`src/rtl/uart_cmd_parser_pkg.sv`:
```
// Shared types and constants for the UART command parser.
//  - parser_state_e : parser FSM states
//  - OP_MMULT       : opcode byte that starts a MATRIX_MULT packet
//  - MAX_DIM        : largest legal matrix dimension (1..MAX_DIM)
//  - ADDR_W         : operand buffer address width (MAX_DIM*MAX_DIM elements)
//  - MATRIX_A/H     : operand buffer select values
//  - dim_ok()       : legal-dimension test used when the header completes
package uart_cmd_parser_pkg;

    localparam logic [7:0] OP_MMULT = 8'h01;
    localparam int         MAX_DIM  = 8;
    localparam int         ADDR_W   = 6;
    localparam logic       MATRIX_A = 1'b0;
    localparam logic       MATRIX_H = 1'b1;

    typedef enum logic [2:0] {
        S_IDLE   = 3'd0,
        S_DIM    = 3'd1,
        S_LOAD_A = 3'd2,
        S_LOAD_H = 3'd3,
        S_DONE   = 3'd4,
        S_ERR    = 3'd5
    } parser_state_e;

    function automatic logic dim_ok(input logic [7:0] d);
        return (d != 8'd0) && (d <= 8'(MAX_DIM));
    endfunction

endpackage

```
`src/rtl/uart_cmd_parser_fp_word_assembler.sv`:
```
// Packs four received bytes (MSB first) into one 32-bit FP word.
// Ports:
//  clk, rst    clock, synchronous active-high reset
//  clr         synchronous clear of any partial word (parser outside LOAD_*)
//  byte_valid  one-cycle strobe: byte_data belongs to the current word
//  byte_data   received byte
//  word        assembled word (valid while word_valid is high)
//  word_valid  one-cycle pulse the cycle after the 4th byte
module uart_cmd_parser_fp_word_assembler (
    input  logic        clk,
    input  logic        rst,
    input  logic        clr,
    input  logic        byte_valid,
    input  logic [7:0]  byte_data,
    output logic [31:0] word,
    output logic        word_valid
);

    logic [31:0] shift_r;
    logic [1:0]  byte_cnt_r;
    logic        valid_r;

    // Byte shift register, byte counter and completion pulse.
    always_ff @(posedge clk) begin
        if (rst || clr) begin
            shift_r    <= 32'd0;
            byte_cnt_r <= 2'd0;
            valid_r    <= 1'b0;
        end else begin
            valid_r <= 1'b0;
            if (byte_valid) begin
                shift_r    <= {shift_r[23:0], byte_data};
                byte_cnt_r <= byte_cnt_r + 2'd1;
                if (byte_cnt_r == 2'd3) begin
                    valid_r <= 1'b1;
                end
            end
        end
    end

    assign word       = shift_r;
    assign word_valid = valid_r;

endmodule

```
`src/rtl/uart_cmd_parser.sv`:
```
// Byte-level MATRIX_MULT command decoder.
// Packet: opcode, a_h, a_w, h_h, h_w, then a_h*a_w A words and h_h*h_w H
// words, each 4 bytes MSB first, row-major.
// Ports:
//  clk, rst              clock, synchronous active-high reset
//  rx_done, rx_data      one-cycle received-byte strobe and byte
//  eng_busy              engine busy; opcodes rejected while high (IDLE only)
//  wr_en/wr_sel/wr_addr/wr_data  operand buffer write port
//  a_h, a_w, h_h, h_w    latched dimensions
//  cmd_start             one-cycle pulse when both matrices are loaded
//  pkt_err               one-cycle pulse on rejected/abandoned packet
//  parser_busy           high whenever the parser is not IDLE
module uart_cmd_parser
    import uart_cmd_parser_pkg::*;
#(
    parameter int TIMEOUT_CYC = 500000
) (
    input  logic              clk,
    input  logic              rst,
    input  logic              rx_done,
    input  logic [7:0]        rx_data,
    input  logic              eng_busy,
    output logic              wr_en,
    output logic              wr_sel,
    output logic [ADDR_W-1:0] wr_addr,
    output logic [31:0]       wr_data,
    output logic [7:0]        a_h,
    output logic [7:0]        a_w,
    output logic [7:0]        h_h,
    output logic [7:0]        h_w,
    output logic              cmd_start,
    output logic              pkt_err,
    output logic              parser_busy
);

    localparam int TO_W = (TIMEOUT_CYC > 2) ? $clog2(TIMEOUT_CYC) : 1;

    parser_state_e state_r;
    logic [1:0]    dim_idx_r;
    logic [12:0]   elem_cnt_r;
    logic [12:0]   prod_a_r;
    logic [12:0]   prod_h_r;
    logic [TO_W-1:0] gap_cnt_r;
    logic [7:0]    a_h_r, a_w_r, h_h_r, h_w_r;
    logic          wr_sel_r;
    logic          cmd_start_r;
    logic          pkt_err_r;
    logic          busy_r;

    logic          load_s;
    logic          counting_s;
    logic          timeout_s;
    logic          dims_ok_s;
    logic          word_valid_s;
    logic [31:0]   word_s;

    // State decodes, timeout detect and header legality (rx_data is h_w here).
    always_comb begin
        load_s     = (state_r == S_LOAD_A) || (state_r == S_LOAD_H);
        counting_s = load_s || (state_r == S_DIM);
        timeout_s  = counting_s && !rx_done &&
                     (gap_cnt_r == TO_W'(TIMEOUT_CYC - 1));
        dims_ok_s  = dim_ok(a_h_r) && dim_ok(a_w_r) && dim_ok(h_h_r) &&
                     dim_ok(rx_data) && (a_w_r == h_h_r);
    end

    // Only LOAD_* bytes reach the assembler; leaving LOAD_* drops partial words.
    uart_cmd_parser_fp_word_assembler u_asm (
        .clk        (clk),
        .rst        (rst),
        .clr        (!load_s),
        .byte_valid (rx_done && load_s),
        .byte_data  (rx_data),
        .word       (word_s),
        .word_valid (word_valid_s)
    );

    // Parser FSM with dimension, element and inter-byte gap counters.
    always_ff @(posedge clk) begin
        if (rst) begin
            state_r     <= S_IDLE;
            dim_idx_r   <= 2'd0;
            elem_cnt_r  <= 13'd0;
            prod_a_r    <= 13'd0;
            prod_h_r    <= 13'd0;
            gap_cnt_r   <= TO_W'(0);
            a_h_r       <= 8'd0;
            a_w_r       <= 8'd0;
            h_h_r       <= 8'd0;
            h_w_r       <= 8'd0;
            wr_sel_r    <= MATRIX_A;
            cmd_start_r <= 1'b0;
            pkt_err_r   <= 1'b0;
            busy_r      <= 1'b0;
        end else begin
            cmd_start_r <= 1'b0;
            pkt_err_r   <= 1'b0;

            if (rx_done || !counting_s) begin
                gap_cnt_r <= TO_W'(0);
            end else begin
                gap_cnt_r <= gap_cnt_r + TO_W'(1);
            end

            case (state_r)
                S_IDLE: begin
                    if (rx_done) begin
                        if ((rx_data == OP_MMULT) && !eng_busy) begin
                            state_r   <= S_DIM;
                            busy_r    <= 1'b1;
                            dim_idx_r <= 2'd0;
                        end else begin
                            pkt_err_r <= 1'b1;
                        end
                    end
                end
                S_DIM: begin
                    if (rx_done) begin
                        dim_idx_r <= dim_idx_r + 2'd1;
                        case (dim_idx_r)
                            2'd0:    a_h_r <= rx_data;
                            2'd1:    a_w_r <= rx_data;
                            2'd2:    h_h_r <= rx_data;
                            default: begin
                                h_w_r <= rx_data;
                                if (dims_ok_s) begin
                                    state_r    <= S_LOAD_A;
                                    prod_a_r   <= {5'd0, a_h_r} * {5'd0, a_w_r};
                                    prod_h_r   <= {5'd0, h_h_r} * {5'd0, rx_data};
                                    elem_cnt_r <= 13'd0;
                                    wr_sel_r   <= MATRIX_A;
                                end else begin
                                    state_r   <= S_ERR;
                                    pkt_err_r <= 1'b1;
                                end
                            end
                        endcase
                    end else if (timeout_s) begin
                        state_r   <= S_ERR;
                        pkt_err_r <= 1'b1;
                    end
                end
                S_LOAD_A: begin
                    // The write goes out this cycle at elem_cnt_r; advance after it.
                    if (word_valid_s) begin
                        if ((elem_cnt_r + 13'd1) == prod_a_r) begin
                            state_r    <= S_LOAD_H;
                            elem_cnt_r <= 13'd0;
                            wr_sel_r   <= MATRIX_H;
                        end else begin
                            elem_cnt_r <= elem_cnt_r + 13'd1;
                        end
                    end else if (timeout_s) begin
                        state_r   <= S_ERR;
                        pkt_err_r <= 1'b1;
                    end
                end
                S_LOAD_H: begin
                    if (word_valid_s) begin
                        if ((elem_cnt_r + 13'd1) == prod_h_r) begin
                            state_r     <= S_DONE;
                            cmd_start_r <= 1'b1;
                            elem_cnt_r  <= 13'd0;
                            wr_sel_r    <= MATRIX_A;
                        end else begin
                            elem_cnt_r <= elem_cnt_r + 13'd1;
                        end
                    end else if (timeout_s) begin
                        state_r   <= S_ERR;
                        pkt_err_r <= 1'b1;
                    end
                end
                S_DONE: begin
                    state_r <= S_IDLE;
                    busy_r  <= 1'b0;
                end
                S_ERR: begin
                    state_r    <= S_IDLE;
                    busy_r     <= 1'b0;
                    elem_cnt_r <= 13'd0;
                    dim_idx_r  <= 2'd0;
                    wr_sel_r   <= MATRIX_A;
                end
                default: begin
                    state_r <= S_IDLE;
                    busy_r  <= 1'b0;
                end
            endcase
        end
    end

    assign wr_en       = word_valid_s;
    assign wr_data     = word_s;
    assign wr_sel      = wr_sel_r;
    assign wr_addr     = elem_cnt_r[ADDR_W-1:0];
    assign a_h         = a_h_r;
    assign a_w         = a_w_r;
    assign h_h         = h_h_r;
    assign h_w         = h_w_r;
    assign cmd_start   = cmd_start_r;
    assign pkt_err     = pkt_err_r;
    assign parser_busy = busy_r;

endmodule
```
`config.mk`:
```
export PLATFORM = ihp-sg13g2
export DESIGN_NAME = uart_cmd_parser
export DESIGN_NICKNAME = d
export VERILOG_FILES = /design/src/rtl/uart_cmd_parser_pkg.sv /design/src/rtl/uart_cmd_parser_fp_word_assembler.sv /design/src/rtl/uart_cmd_parser.sv
export SDC_FILE = /design/constraint.sdc
export NUM_CORES = 1
export LEC_CHECK = 0
export ABC_AREA = 1
export BUFFER_PORTS_ARGS = -buffer_cell sg13g2_buf_2
export CORE_ASPECT_RATIO = 1.4
export CORE_MARGIN = 30
export CORE_UTILIZATION = 40
export DETAILED_ROUTE_END_ITERATION = 8
export HOLD_SLACK_MARGIN = 0.06
export PLACE_DENSITY = 0.7
export RECOVER_POWER = 100
export SETUP_SLACK_MARGIN = 0.2
export SYNTH_ARGS = -nofsm -noshare
export SYNTH_HDL_FRONTEND = slang
export SYNTH_SLANG_ARGS = --single-unit
```
`constraint.sdc`:
```
create_clock -name clk -period 2 [get_ports clk]
set_clock_uncertainty 0.1 [all_clocks]
set_input_delay 0.4 -clock clk [delete_from_list [all_inputs] [get_ports clk]]
set_output_delay 0.4 -clock clk [all_outputs]
set_load 0.02 [all_outputs]
```
`ihp-sg13g2_excerpts/config.mk`:
```
# From ihp-sg13g2/config.mk (excerpt)
# A value set with ?= is a default, which the design's own settings replace.
export DONT_USE_CELLS += \
sg13g2_lgcp_1 \
sg13g2_sighold \
sg13g2_slgcp_1 \
sg13g2_dfrbp_2
export IO_PLACER_V ?= Metal2
export IO_PLACER_H ?= Metal3
export CORE_MARGIN ?= 17.5
export PLACE_DENSITY ?= 0.65
export MIN_ROUTING_LAYER    ?= Metal2
export MAX_ROUTING_LAYER    ?= Metal5
```
`ihp-sg13g2_excerpts/tech.lef`:
```
# From ihp-sg13g2/lef/sg13g2_tech.lef (excerpt)
LAYER Metal2
  TYPE ROUTING ;
  DIRECTION VERTICAL ;
  PITCH 0.48 ;
  WIDTH 0.20 ;
END Metal2
LAYER Metal3
  TYPE ROUTING ;
  DIRECTION HORIZONTAL ;
  PITCH 0.42 ;
  WIDTH 0.20 ;
END Metal3
LAYER Metal4
  TYPE ROUTING ;
  DIRECTION VERTICAL ;
  PITCH 0.48 ;
  WIDTH 0.20 ;
END Metal4
LAYER Metal5
  TYPE ROUTING ;
  DIRECTION HORIZONTAL ;
  PITCH 0.42 ;
  WIDTH 0.20 ;
END Metal5
# From ihp-sg13g2/lef/sg13g2_stdcell.lef (excerpt)
SITE CoreSite
  CLASS CORE ;
  SIZE 0.48 BY 3.78 ;
END CoreSite
```
`ihp-sg13g2_excerpts/setRC.tcl`:
```
# From ihp-sg13g2/setRC.tcl (excerpt)
# kohm/um and pF/um, for estimates until the routed wires are extracted.
set_layer_rc -layer Metal2 -resistance 2.53519E-03 -capacitance 1.69121E-04
set_layer_rc -layer Metal3 -resistance 1.54329E-03 -capacitance 1.82832E-04
set_layer_rc -layer Metal4 -resistance 6.31424E-04 -capacitance 1.66454E-04
set_layer_rc -layer Metal5 -resistance 6.84051E-04 -capacitance 8.57431E-05
set_wire_rc -signal -resistance 2.07259E-03 -capacitance 1.73072E-04
set_wire_rc -clock -resistance 2.48603E-03 -capacitance 1.44812E-04
```
`ihp-sg13g2_excerpts/cells.lib`:
```
/* An excerpt, not the whole library; the values are those that the flow read. It holds, for a
   selection of cell families, the type with the most instances after synthesis (run 1). Some cells
   of the worst setup path after synthesis (run 1) are included. Delay tables are given for some
   arcs of that path, cut to the rows and columns near its slews and loads. The other tables are
   samples, cut to their first index points. Other cells, attributes and tables are omitted. */
/* ihp-sg13g2/lib/sg13g2_stdcell_typ_1p20V_25C.lib */
library (sg13g2_stdcell_typ_1p20V_25C) {
  delay_model : table_lookup;
  capacitive_load_unit (1,pf);
  leakage_power_unit : "1pW";
  time_unit : "1ns";
  voltage_unit : "1V";
  input_threshold_pct_fall : 50;
  input_threshold_pct_rise : 50;
  nom_temperature : 25;
  nom_voltage : 1.2;
  output_threshold_pct_fall : 50;
  output_threshold_pct_rise : 50;
  slew_lower_threshold_pct_fall : 20;
  slew_lower_threshold_pct_rise : 20;
  slew_upper_threshold_pct_fall : 80;
  slew_upper_threshold_pct_rise : 80;
  operating_conditions (sg13g2_stdcell_typ_1p20V_25C) {
    process : 1;
    temperature : 25;
    voltage : 1.2;
  }
  power_lut_template (POWER_7x7ds1) {
    variable_1 : input_transition_time;
    variable_2 : total_output_net_capacitance;
  }
  lu_table_template (TIMING_DELAY_7x7ds1) {
    variable_1 : input_net_transition;
    variable_2 : total_output_net_capacitance;
  }
  power_lut_template (passive_POWER_7x1ds1) {
    variable_1 : input_transition_time;
  }
  cell (sg13g2_a21oi_1) {
    area : 9.072;
    cell_leakage_power : 114.477;
    pin (Y) {
      direction : "output";
      function : "!((A1*A2)+B1)";
      timing () {
        related_pin : "A1";
        timing_sense : negative_unate;
        timing_type : combinational;
        cell_rise (TIMING_DELAY_7x7ds1) {
          index_1 ("0.0186, 0.0966, 0.174");
          index_2 ("0.001, 0.0234, 0.039");
          values ( \
            "0.0469102, 0.178703, 0.268736", \
            "0.0726478, 0.211162, 0.301619", \
            "0.0867366, 0.238452, 0.33006" \
          );
        }
      }
    }
    pin (A1) {
      direction : "input";
      capacitance : 0.00301392;
      rise_capacitance : 0.00298592;
      fall_capacitance : 0.00304192;
    }
    pin (A2) {
      direction : "input";
      capacitance : 0.00304949;
      rise_capacitance : 0.00309582;
      fall_capacitance : 0.00300316;
    }
    pin (B1) {
      direction : "input";
      capacitance : 0.00287829;
      rise_capacitance : 0.0029488;
      fall_capacitance : 0.00280779;
    }
  }
  cell (sg13g2_buf_1) {
    area : 7.2576;
    pin (X) {
      direction : "output";
      function : "A";
      timing () {
        related_pin : "A";
        timing_sense : positive_unate;
        timing_type : combinational;
        cell_rise (TIMING_DELAY_7x7ds1) {
          index_1 ("0.0186, 0.0966");
          index_2 ("0.0234, 0.039");
          values ( \
            "0.115315, 0.158891", \
            "0.149228, 0.192875" \
          );
        }
      }
    }
    pin (A) {
      direction : "input";
      capacitance : 0.00226339;
      rise_capacitance : 0.00229273;
      fall_capacitance : 0.00223405;
    }
  }
  cell (sg13g2_dfrbpq_1) {
    area : 48.9888;
    cell_leakage_power : 510.516;
    pin (Q) {
      direction : "output";
      function : "IQ";
    }
    pin (CLK) {
      direction : "input";
      capacitance : 0.00276968;
      rise_capacitance : 0.00296935;
      fall_capacitance : 0.00253673;
      internal_power () {
        rise_power (passive_POWER_7x1ds1) {
          index_1 ("0.0186, 0.0966");
          values ( \
            "0.0110468, 0.0106605" \
          );
        }
      }
    }
    pin (D) {
      direction : "input";
      capacitance : 0.00141962;
      rise_capacitance : 0.00140953;
      fall_capacitance : 0.00142972;
    }
    pin (RESET_B) {
      direction : "input";
      capacitance : 0.00508666;
      rise_capacitance : 0.00509659;
      fall_capacitance : 0.00507838;
    }
    ff (IQ,IQN) {
      clear : "RESET_B'";
      clocked_on : "CLK";
      next_state : "D";
    }
  }
  cell (sg13g2_inv_1) {
    area : 5.4432;
    cell_leakage_power : 63.0032;
    pin (Y) {
      direction : "output";
      function : "!(A)";
      timing () {
        related_pin : "A";
        timing_sense : negative_unate;
        timing_type : combinational;
        cell_rise (TIMING_DELAY_7x7ds1) {
          index_1 ("0.0186, 0.0966, 0.174");
          index_2 ("0.001, 0.0234");
          values ( \
            "0.0205647, 0.0848969", \
            "0.0398334, 0.127379", \
            "0.0494593, 0.16103" \
          );
        }
      }
    }
    pin (A) {
      direction : "input";
      capacitance : 0.00286745;
      rise_capacitance : 0.0029192;
      fall_capacitance : 0.00281571;
    }
  }
  cell (sg13g2_nand2_1) {
    area : 7.2576;
    cell_leakage_power : 81.2456;
    pin (Y) {
      direction : "output";
      function : "!(A*B)";
      internal_power () {
        related_pin : "B";
        rise_power (POWER_7x7ds1) {
          index_1 ("0.0186, 0.0966, 0.174");
          index_2 ("0.001, 0.0234, 0.039");
          values ( \
            "0.00191815, 0.00206323, 0.00203896", \
            "0.00176814, 0.00192937, 0.00193448", \
            "0.00188254, 0.00186873, 0.00190522" \
          );
        }
      }
    }
    pin (A) {
      direction : "input";
      capacitance : 0.00288593;
      rise_capacitance : 0.00292764;
      fall_capacitance : 0.00284422;
    }
    pin (B) {
      direction : "input";
      capacitance : 0.00297812;
      rise_capacitance : 0.00309603;
      fall_capacitance : 0.0028602;
    }
  }
  cell (sg13g2_nand3_1) {
    area : 9.072;
    pin (Y) {
      direction : "output";
      function : "!(A*B*C)";
      timing () {
        related_pin : "A";
        timing_sense : negative_unate;
        timing_type : combinational;
        cell_fall (TIMING_DELAY_7x7ds1) {
          index_1 ("0.0186, 0.0966");
          index_2 ("0.001, 0.0234");
          values ( \
            "0.0439296, 0.180243", \
            "0.0694206, 0.217081" \
          );
        }
      }
    }
    pin (A) {
      direction : "input";
      capacitance : 0.00287977;
      rise_capacitance : 0.00291574;
      fall_capacitance : 0.0028438;
    }
    pin (B) {
      direction : "input";
      capacitance : 0.00300949;
      rise_capacitance : 0.00311491;
      fall_capacitance : 0.00290407;
    }
    pin (C) {
      direction : "input";
      capacitance : 0.00297917;
      rise_capacitance : 0.00310025;
      fall_capacitance : 0.00285809;
    }
  }
  cell (sg13g2_nand4_1) {
    area : 10.8864;
    pin (Y) {
      direction : "output";
      function : "!(A*B*C*D)";
      timing () {
        related_pin : "B";
        timing_sense : negative_unate;
        timing_type : combinational;
        cell_fall (TIMING_DELAY_7x7ds1) {
          index_1 ("0.0186, 0.0966, 0.174");
          index_2 ("0.001, 0.0234");
          values ( \
            "0.0712232, 0.249198", \
            "0.0971045, 0.281225", \
            "0.115536, 0.311595" \
          );
        }
      }
    }
    pin (A) {
      direction : "input";
      capacitance : 0.00287103;
      rise_capacitance : 0.00290247;
      fall_capacitance : 0.00283958;
    }
    pin (B) {
      direction : "input";
      capacitance : 0.00301034;
      rise_capacitance : 0.00310698;
      fall_capacitance : 0.00291369;
    }
    pin (C) {
      direction : "input";
      capacitance : 0.00302907;
      rise_capacitance : 0.00313842;
      fall_capacitance : 0.00291972;
    }
    pin (D) {
      direction : "input";
      capacitance : 0.00299934;
      rise_capacitance : 0.00312127;
      fall_capacitance : 0.00287742;
    }
  }
  cell (sg13g2_nor4_1) {
    area : 10.8864;
    pin (Y) {
      direction : "output";
      function : "!(A+B+C+D)";
      timing () {
        related_pin : "A";
        timing_sense : negative_unate;
        timing_type : combinational;
        cell_rise (TIMING_DELAY_7x7ds1) {
          index_1 ("0.0186, 0.0966, 0.174");
          index_2 ("0.001, 0.0234");
          values ( \
            "0.11587, 0.382602", \
            "0.141161, 0.408673", \
            "0.158012, 0.427982" \
          );
        }
      }
    }
    pin (A) {
      direction : "input";
      capacitance : 0.00298675;
      rise_capacitance : 0.0029524;
      fall_capacitance : 0.00302109;
    }
    pin (B) {
      direction : "input";
      capacitance : 0.003003;
      rise_capacitance : 0.00299387;
      fall_capacitance : 0.00301212;
    }
    pin (C) {
      direction : "input";
      capacitance : 0.00297233;
      rise_capacitance : 0.00298617;
      fall_capacitance : 0.00295848;
    }
    pin (D) {
      direction : "input";
      capacitance : 0.00283259;
      rise_capacitance : 0.00292446;
      fall_capacitance : 0.00274073;
    }
  }
  cell (sg13g2_o21ai_1) {
    area : 9.072;
    cell_leakage_power : 126.64;
    pin (Y) {
      direction : "output";
      function : "!((A1+A2)*B1)";
    }
    pin (A1) {
      direction : "input";
      capacitance : 0.00337155;
      rise_capacitance : 0.00346418;
      fall_capacitance : 0.00327892;
    }
    pin (A2) {
      direction : "input";
      capacitance : 0.0033406;
      rise_capacitance : 0.00352754;
      fall_capacitance : 0.00315366;
    }
    pin (B1) {
      direction : "input";
      capacitance : 0.00320963;
      rise_capacitance : 0.00329962;
      fall_capacitance : 0.00311964;
    }
  }
}
```
# Use of the excerpt's cells after synthesis (run 1)
# cell count total_area_um2
set synth_cells_by_type {}
lappend synth_cells_by_type {nand2_1 174 1262.8}
lappend synth_cells_by_type {dfrbpq_1 134 6564.5}
lappend synth_cells_by_type {inv_1 128 696.7}
lappend synth_cells_by_type {a21oi_1 121 1097.7}
lappend synth_cells_by_type {o21ai_1 93 843.7}
lappend synth_cells_by_type {buf_1 56 406.4}
lappend synth_cells_by_type {nand3_1 36 326.6}
lappend synth_cells_by_type {nand4_1 21 228.6}
lappend synth_cells_by_type {nor4_1 13 141.5}
lappend synth_cells_by_type {{types not in the excerpt (23)} 299 3236.7}
lappend synth_cells_by_type {{all cells} 1075 14805.3}

# Slew, load and delay along the worst setup path after synthesis (run 1)
# Ideal clock, no wire load.
dict set report synth_launch {
  path_kind {input to register}
  input_arrival_ns 0.4000
}
# cell pins edges input_transition_ns load_pF arc_delay_ns
set synth_arcs {}
lappend synth_arcs {buf_1 {A -> X} {fall -> fall} 0.0000 0.0242 0.1015}
lappend synth_arcs {nor4_1 {A -> Y} {fall -> rise} 0.0821 0.0084 0.2247}
lappend synth_arcs {nand4_1 {A -> Y} {rise -> fall} 0.2026 0.0030 0.1247}
lappend synth_arcs {nor4_1 {C -> Y} {fall -> rise} 0.0995 0.0029 0.1450}
lappend synth_arcs {nand4_1 {A -> Y} {rise -> fall} 0.1180 0.0057 0.1282}
lappend synth_arcs {nand2_1 {A -> Y} {fall -> rise} 0.1126 0.0029 0.0536}
lappend synth_arcs {nand3_1 {A -> Y} {rise -> fall} 0.0412 0.0022 0.0590}
lappend synth_arcs {buf_1 {A -> X} {fall -> fall} 0.0477 0.0247 0.1236}
lappend synth_arcs {inv_1 {A -> Y} {fall -> rise} 0.0839 0.0085 0.0648}
lappend synth_arcs {buf_1 {A -> X} {rise -> rise} 0.0541 0.0311 0.1523}
lappend synth_arcs {nand4_1 {B -> Y} {rise -> fall} 0.1348 0.0030 0.1235}
lappend synth_arcs {a21oi_1 {A1 -> Y} {fall -> rise} 0.0849 0.0014 0.0713}
dict set report synth_capture {
  arrival_time_ns 1.7723
  required_ns 1.7736
  path_slack_ns 0.0014
}

==> run metrics, run 1 <==
Starting Density 0.402; Synth Area per Inst 13.8 um2; max-fanout violation count 1; LEAKAGE 1190 nW; Seq/Total Area, Yosys 0.443; worst-path cell chain nand3_1 > nor3_2 > nand4_1 > buf_2 > nor3_2 > buf_1 > nand4_1 > buf_2 > nand3_1 > nand2_2 > nand3_1 > nand2_1 > nand2_2 > buf_2 > buf_8 > nand4_1 > a21oi_1; max cap viols 0; share of cells above drive strength 1 0.127; Worst-Margin Slew 0.400 ns; Die W 223 um; Clock Tree Root buf_8; RSZ-0062 raised after global routing yes; Final WS setup -0.0886 ns; Flop pwr share 0.501; cell area after layout 19100 um2; core region area 36800 um2; clk buf depth 3; ANT cells 0; P_int 0.00614 W; Hold Buf Count CTS 0; Syn Inst Count 1075; Setup crit end kind flip-flop; top post-synthesis cells by count nand2_1 (174), dfrbpq_1 (134), inv_1 (128); class of the worst hold path in2reg; largest net degree at the start of global routing 17; H-tree levels 5; crit path buf inv count 5; Synth top area share 0.443; top-count cell post-synth nand2_1; max-slew violation count 0; routability congestion estimate 0.514; DRC viols 0; Die H 288 um; FILL cells 2213; placed cell areas 17000 um2; top post-synthesis cells by area dfrbpq_1 (44%), nand2_1 (8.5%), a21oi_1 (7.4%), o21ai_1 (5.7%), xnor2_1 (5.7%); pre-CTS setup slack -0.0881 ns; WL final 32400 um; Avg Vias per Cell 5.43; CP arrival 2.23 ns; Max Fclk 479 MHz; dominant cell type by area after synthesis dfrbpq_1; DR pass1 iterations 5; period utilization 1.04; final net count 1470; Period minus WS final 2.09 ns; initial antenna violation count 0; slowest cell on the critical path dfrbpq_1; ys flop type dfrbpq_1; gr usage total 0.0675; Cell Area, Synth 14800 um2; first-pass GRT wire length 49600 um; Reg clk slew, reported paths 0.03 ns; final setup vio count 17; TNS Setup -0.729 ns; Cell Pwr Density 387 nW/um2; synthesized flop and latch total 134; status finished with violations; Die ar. 64000 um2; crit path max fanout 6; via count 7938; Crit Path Category reg2reg; I/O pin count 87; grt ovf 0; Final Hold Viols 0; Avg WL per Cell 22.2 um; Synth Warn # 1; # rows 60; I/O Buffers 86; count of cell types in the netlist 32; TritonCTS clock tree built; worst-skew pair later-pin latency 0.37 ns; Tapcells 0; clock share of power 0.458; Routed Antenna Nets 0; Peak VDD IR 7.95 mV; Final HPWL DP 25100 um; failing checks max-fanout violations, negative setup slack; Sink Count 134; Initial DRC Count 474; crit-path leading delay family simple AND/OR/NAND/NOR gates; Inserted Clock Buffers 49; Psw 0.00123 W; Gate power share 0.041; Worst Path Required 2.14 ns; Crit path largest cell delay 0.18 ns; area grow syn2layout 28.8%; CP startpoint kind flip-flop; WHS 0.117 ns; vias in the first global route 7564; switching share of total power 0.167; relative slew slack 0.841
per-layer routing:
| metal | vias to the layer above | routed length (um) | global-route usage |
|---|---|---|---|
| Metal5 | - | 29 | 0 |
| Metal4 | 4 | 1330 | 0.00124 |
| Metal3 | 202 | 12300 | 0.0924 |
| Metal2 | 3502 | 18700 | 0.186 |
| Metal1 | 4230 | - | - |
worst paths after layout:
path / startpoint / end / slack [ns] / cells after the start
worst max-delay path: elem_cnt_r[2] / elem_cnt_r[5] / -0.09 / 17
worst min-delay path: rst / prod_a_r[0] / 0.12 / 2
worst max register to register: elem_cnt_r[2] / elem_cnt_r[5] / -0.09 / 17
worst min register to register: prod_h_r[11] / prod_h_r[11] / 0.19 / 2
placed cells by master, fill, tap and decap left out, drive strengths merged, types with 3 or more instances in the layout:
master,count
nand2b,18
o21ai,93
nand3b,5
nor3,45
nand3,36
a21oi,121
xor2,30
xnor2,58
nand4,21
buf,317
nor4,13
a22oi,5
dfrbpq,134
nor2b,11
nor2,85
nand2,188
and2,3
tiehi,134
inv,139
and3,3
timing repair:
item | 4_1_cts | 5_1_grt
endpoints found under the setup margin | 35 | 51
setup buffers | 7 | 45
pin swaps | 10 | 54
resized for setup | 22 | 53
cells by family after synthesis:
group,Yosys count,share of synthesized area
buffers and inverters,202,0.0908
xor gates and xnor gates,88,0.0863
AOI/OAI and AO/OA,221,0.137
DFF,134,0.443
other,1,0.000490
and+or+nand+nor,429,0.242
final cells by class:
cell class / count / area (um2) / share of cell area
clock buffers: 49 / 1500 / 0.0789
inverters: 133 / 746 / 0.0391
clock inverters: 6 / 32.7 / 0.00171
multi-input cells: 738 / 7100 / 0.372
flip-flops and latches: 134 / 6590 / 0.346
repair buffers: 268 / 2120 / 0.111
tie cells: 134 / 973 / 0.0510
state kept, by name, indices dropped and copies added, names as in the netlist:
name / count
prod_a_r: 13
pkt_err: 1
elem_cnt_r: 13
u_asm.byte_cnt_r: 2
wr_sel: 1
a_h: 8
h_w: 8
cmd_start: 1
parser_busy: 1
h_h: 8
u_asm.word: 32
u_asm.word_valid: 1
gap_cnt_r: 19
state_r: 3
dim_idx_r: 2
prod_h_r: 13
a_w: 8
power by group through the flow:
| stage | Sequential, W | Combinational [W] | Clock (W) |
|---|---|---|---|
| global placement | 0.00372 | 0.000292 | 0 |
| global route | 0.00370 | 0.000341 | 0.00356 |
| detailed placement | 0.00372 | 0.000295 | 0 |
| floorplan | 0.00372 | 0.000208 | 0 |
| CTS | 0.00369 | 0.000299 | 0.00341 |
| finish | 0.00370 | 0.000301 | 0.00338 |
per-stage QoR:
step / util / cells / power [W]
after global placement: 0.463 / 1355 / 0.00401
after floorplan: - / 1208 / 0.00393
after global routing: 0.518 / 1462 / 0.00760
final: 0.518 / 1462 / 0.00738
after CTS: 0.509 / 1417 / 0.00741
after detailed placement: 0.463 / 1355 / 0.00401
Note: power is estimated with default switching activity, not from simulation.
==> run 2, diff against run 1 <==
Settings changed: CTS_BUF_LIST from default to sg13g2_buf_4 sg13g2_buf_8.
==> run metrics, run 2 (synthesized netlist as in run 1, its figures left out) <==
status finished with violations; failing checks max-fanout violations, negative setup slack; Hold Path Stages 2 (unchanged); WL final 32400 um (about the same); Die W 223 um (unchanged); max-fanout violation count 1 (unchanged); Setup crit end kind flip-flop; Avg WL per Cell 22.2 um (+0.11%); largest net degree at the start of global routing 17 (unchanged); Max Fclk 485 MHz (+1.3%); period utilization 1.03 (-0.0129); crit-path leading delay family simple AND/OR/NAND/NOR gates; Reg clk slew, reported paths 0.03 ns (about the same); Starting Density 0.402 (unchanged); Die ar. 64000 um2 (unchanged); Clock Tree Root buf_8; max cap viols 0 (unchanged); share of cells above drive strength 1 0.129 (+0.00146); Worst Path Required 2.07 ns (-0.07 ns); CP startpoint kind flip-flop; vias in the first global route 7589 (+0.33%); placed cell areas 17000 um2 (unchanged); RSZ-0062 raised after global routing yes; first-pass GRT wire length 49500 um (-0.30%); routability congestion estimate 0.514 (unchanged); final setup vio count 14 (-3); TritonCTS clock tree built; Hold Buf Count CTS 0 (unchanged); Crit path largest cell delay 0.18 ns (about the same); reg2reg path depth 16 (-1); relative slew slack 0.853 (+0.0124); Tapcells 0 (unchanged); Final HPWL DP 25100 um (unchanged); Inserted Clock Buffers 49 (unchanged); core region area 36800 um2 (unchanged); DR pass1 iterations 5 (unchanged); crit path max fanout 6 (unchanged); WL Metal2 18800 um (+0.48%); Crit Path Category reg2reg; Reg area 6590 um2 (about the same); clk buf depth 3 (unchanged); # rows 60 (unchanged); I/O pin count 87 (unchanged); WHS 0.184 ns (+0.0667 ns); Die H 288 um (unchanged); worst-skew pair later-pin latency 0.30 ns (-0.07 ns); Period minus WS final 2.06 ns (-0.0259 ns); max FFs per register 32 (unchanged); Worst-Margin Slew 0.369 ns (-0.0310 ns); reg2reg setup slack -0.06 ns (+0.03 ns); Routed Antenna Nets 0 (unchanged); ANT cells 0 (unchanged); Peak VDD IR 6.26 mV (-21%); CP Depth 16 (-1); Cell Pwr Density 358 nW/um2 (-7.4%); Avg Vias per Cell 5.41 (-0.35%); dpl cells 1355 (unchanged); Initial DRC Count 502 (+5.9%); routed length on Metal3 12300 um (-0.34%); area grow syn2layout 26.5%; DRC viols 0 (unchanged); Sink Count 134 (unchanged); commonest non-fill, non-tap cells in the layout buf_1 (227), nand2_1 (149), tiehi (134); class of the worst hold path in2reg; most common cell after layout, fill and taps aside buf_1; Final Util 0.509 (-0.00957); FILL cells 2235 (+0.99%); grt ovf 0 (unchanged); CP arrival 2.13 ns (-0.10 ns); Final WS setup -0.0627 ns (+0.0259 ns); gr usage total 0.0669 (-0.000593); non-filler cells, final 1461 (-0.068%); via count 7905 (-0.42%); cell area after layout 18700 um2 (-1.8%); initial antenna violation count 0 (unchanged); Final Hold Viols 0 (unchanged); area of the multi-input gates 7130 um2 (+0.43%); slowest cell on the critical path dfrbpq_1; Routed Metal4 length 1320 um (-1.3%); I/O Buffers 86 (unchanged); final net count 1469 (-0.068%); max-slew violation count 0 (unchanged); LEAKAGE 1200 nW (+0.92%); crit path buf inv count 4 (-1); worst-path cell chain nand3_1 > nor3_2 > nand4_1 > buf_2 > nor3_2 > buf_1 > nand4_1 > buf_2 > nand3_1 > nand2_2 > nand3_1 > nand2_1 > nand2_2 > buf_4 > nand4_1 > a21oi_1; H-tree levels 5 (unchanged)
==> run 2: changes by cell type in the layout (fill, tap and decap cells not counted), moves of 2 or more <==
cell / before / now
nor3_2: 6 / 8
nor2_2: 14 / 12
nor2_1: 71 / 73
buf_8: 39 / 53
nand2_1: 151 / 149
nor3_1: 39 / 37
nand2_2: 37 / 39
buf_16: 16 / 0
==> run 2: power by group <==
part	internal [W]	switching (W)
Sequential	0.00367	0.0000220
Clock	0.00180	0.000905
Combinational	0.0000931	0.000209
Total	0.00556	0.00114
==> run 2: layer usage <==
layer   up-vias  GRT usage  part of all wire
Metal5        -          0           0.00037
Metal3      213     0.0929              0.38
Metal2     3463      0.183              0.58
Metal1     4226          -                 -
Metal4        3   0.000962             0.041
==> run 2: area by class of cell <==
type | count | share of cell area
multi-input combinational | 738 | 0.381
sequential | 134 | 0.352
timing repair buffer | 267 | 0.112
clock buffer | 49 | 0.0617
tie | 134 | 0.0519
inverter | 133 | 0.0397
clock inverter | 6 | 0.00174
==> run 2: path summary, 6_finish.rpt <==
path	start	endpoint
setup / recovery	elem_cnt_r[2]	elem_cnt_r[5]
setup reg to reg	elem_cnt_r[2]	elem_cnt_r[5]
hold / removal	rst	prod_h_r[0]
hold reg to reg	prod_h_r[11]	prod_h_r[11]
==> run 2: repair_timing <==
action                     CTS  global route
gates cloned                 0             0
setup endpoints to repair   37            48
resized for setup           21            59
setup buffers                7            44
pin swaps                   10            49
==> run 2: per-stage QoR <==
stage / setup TNS, ns / total power, W / setup slack [ns]
floorplan: 0 / 0.00393 / 0.104
global placement: -0.0587 / 0.00401 / -0.0128
detailed placement: -0.955 / 0.00401 / -0.0881
CTS: 0 / 0.00671 / 0.0320
global route: -4.66 / 0.00691 / -0.229
finish: -0.374 / 0.00670 / -0.0627
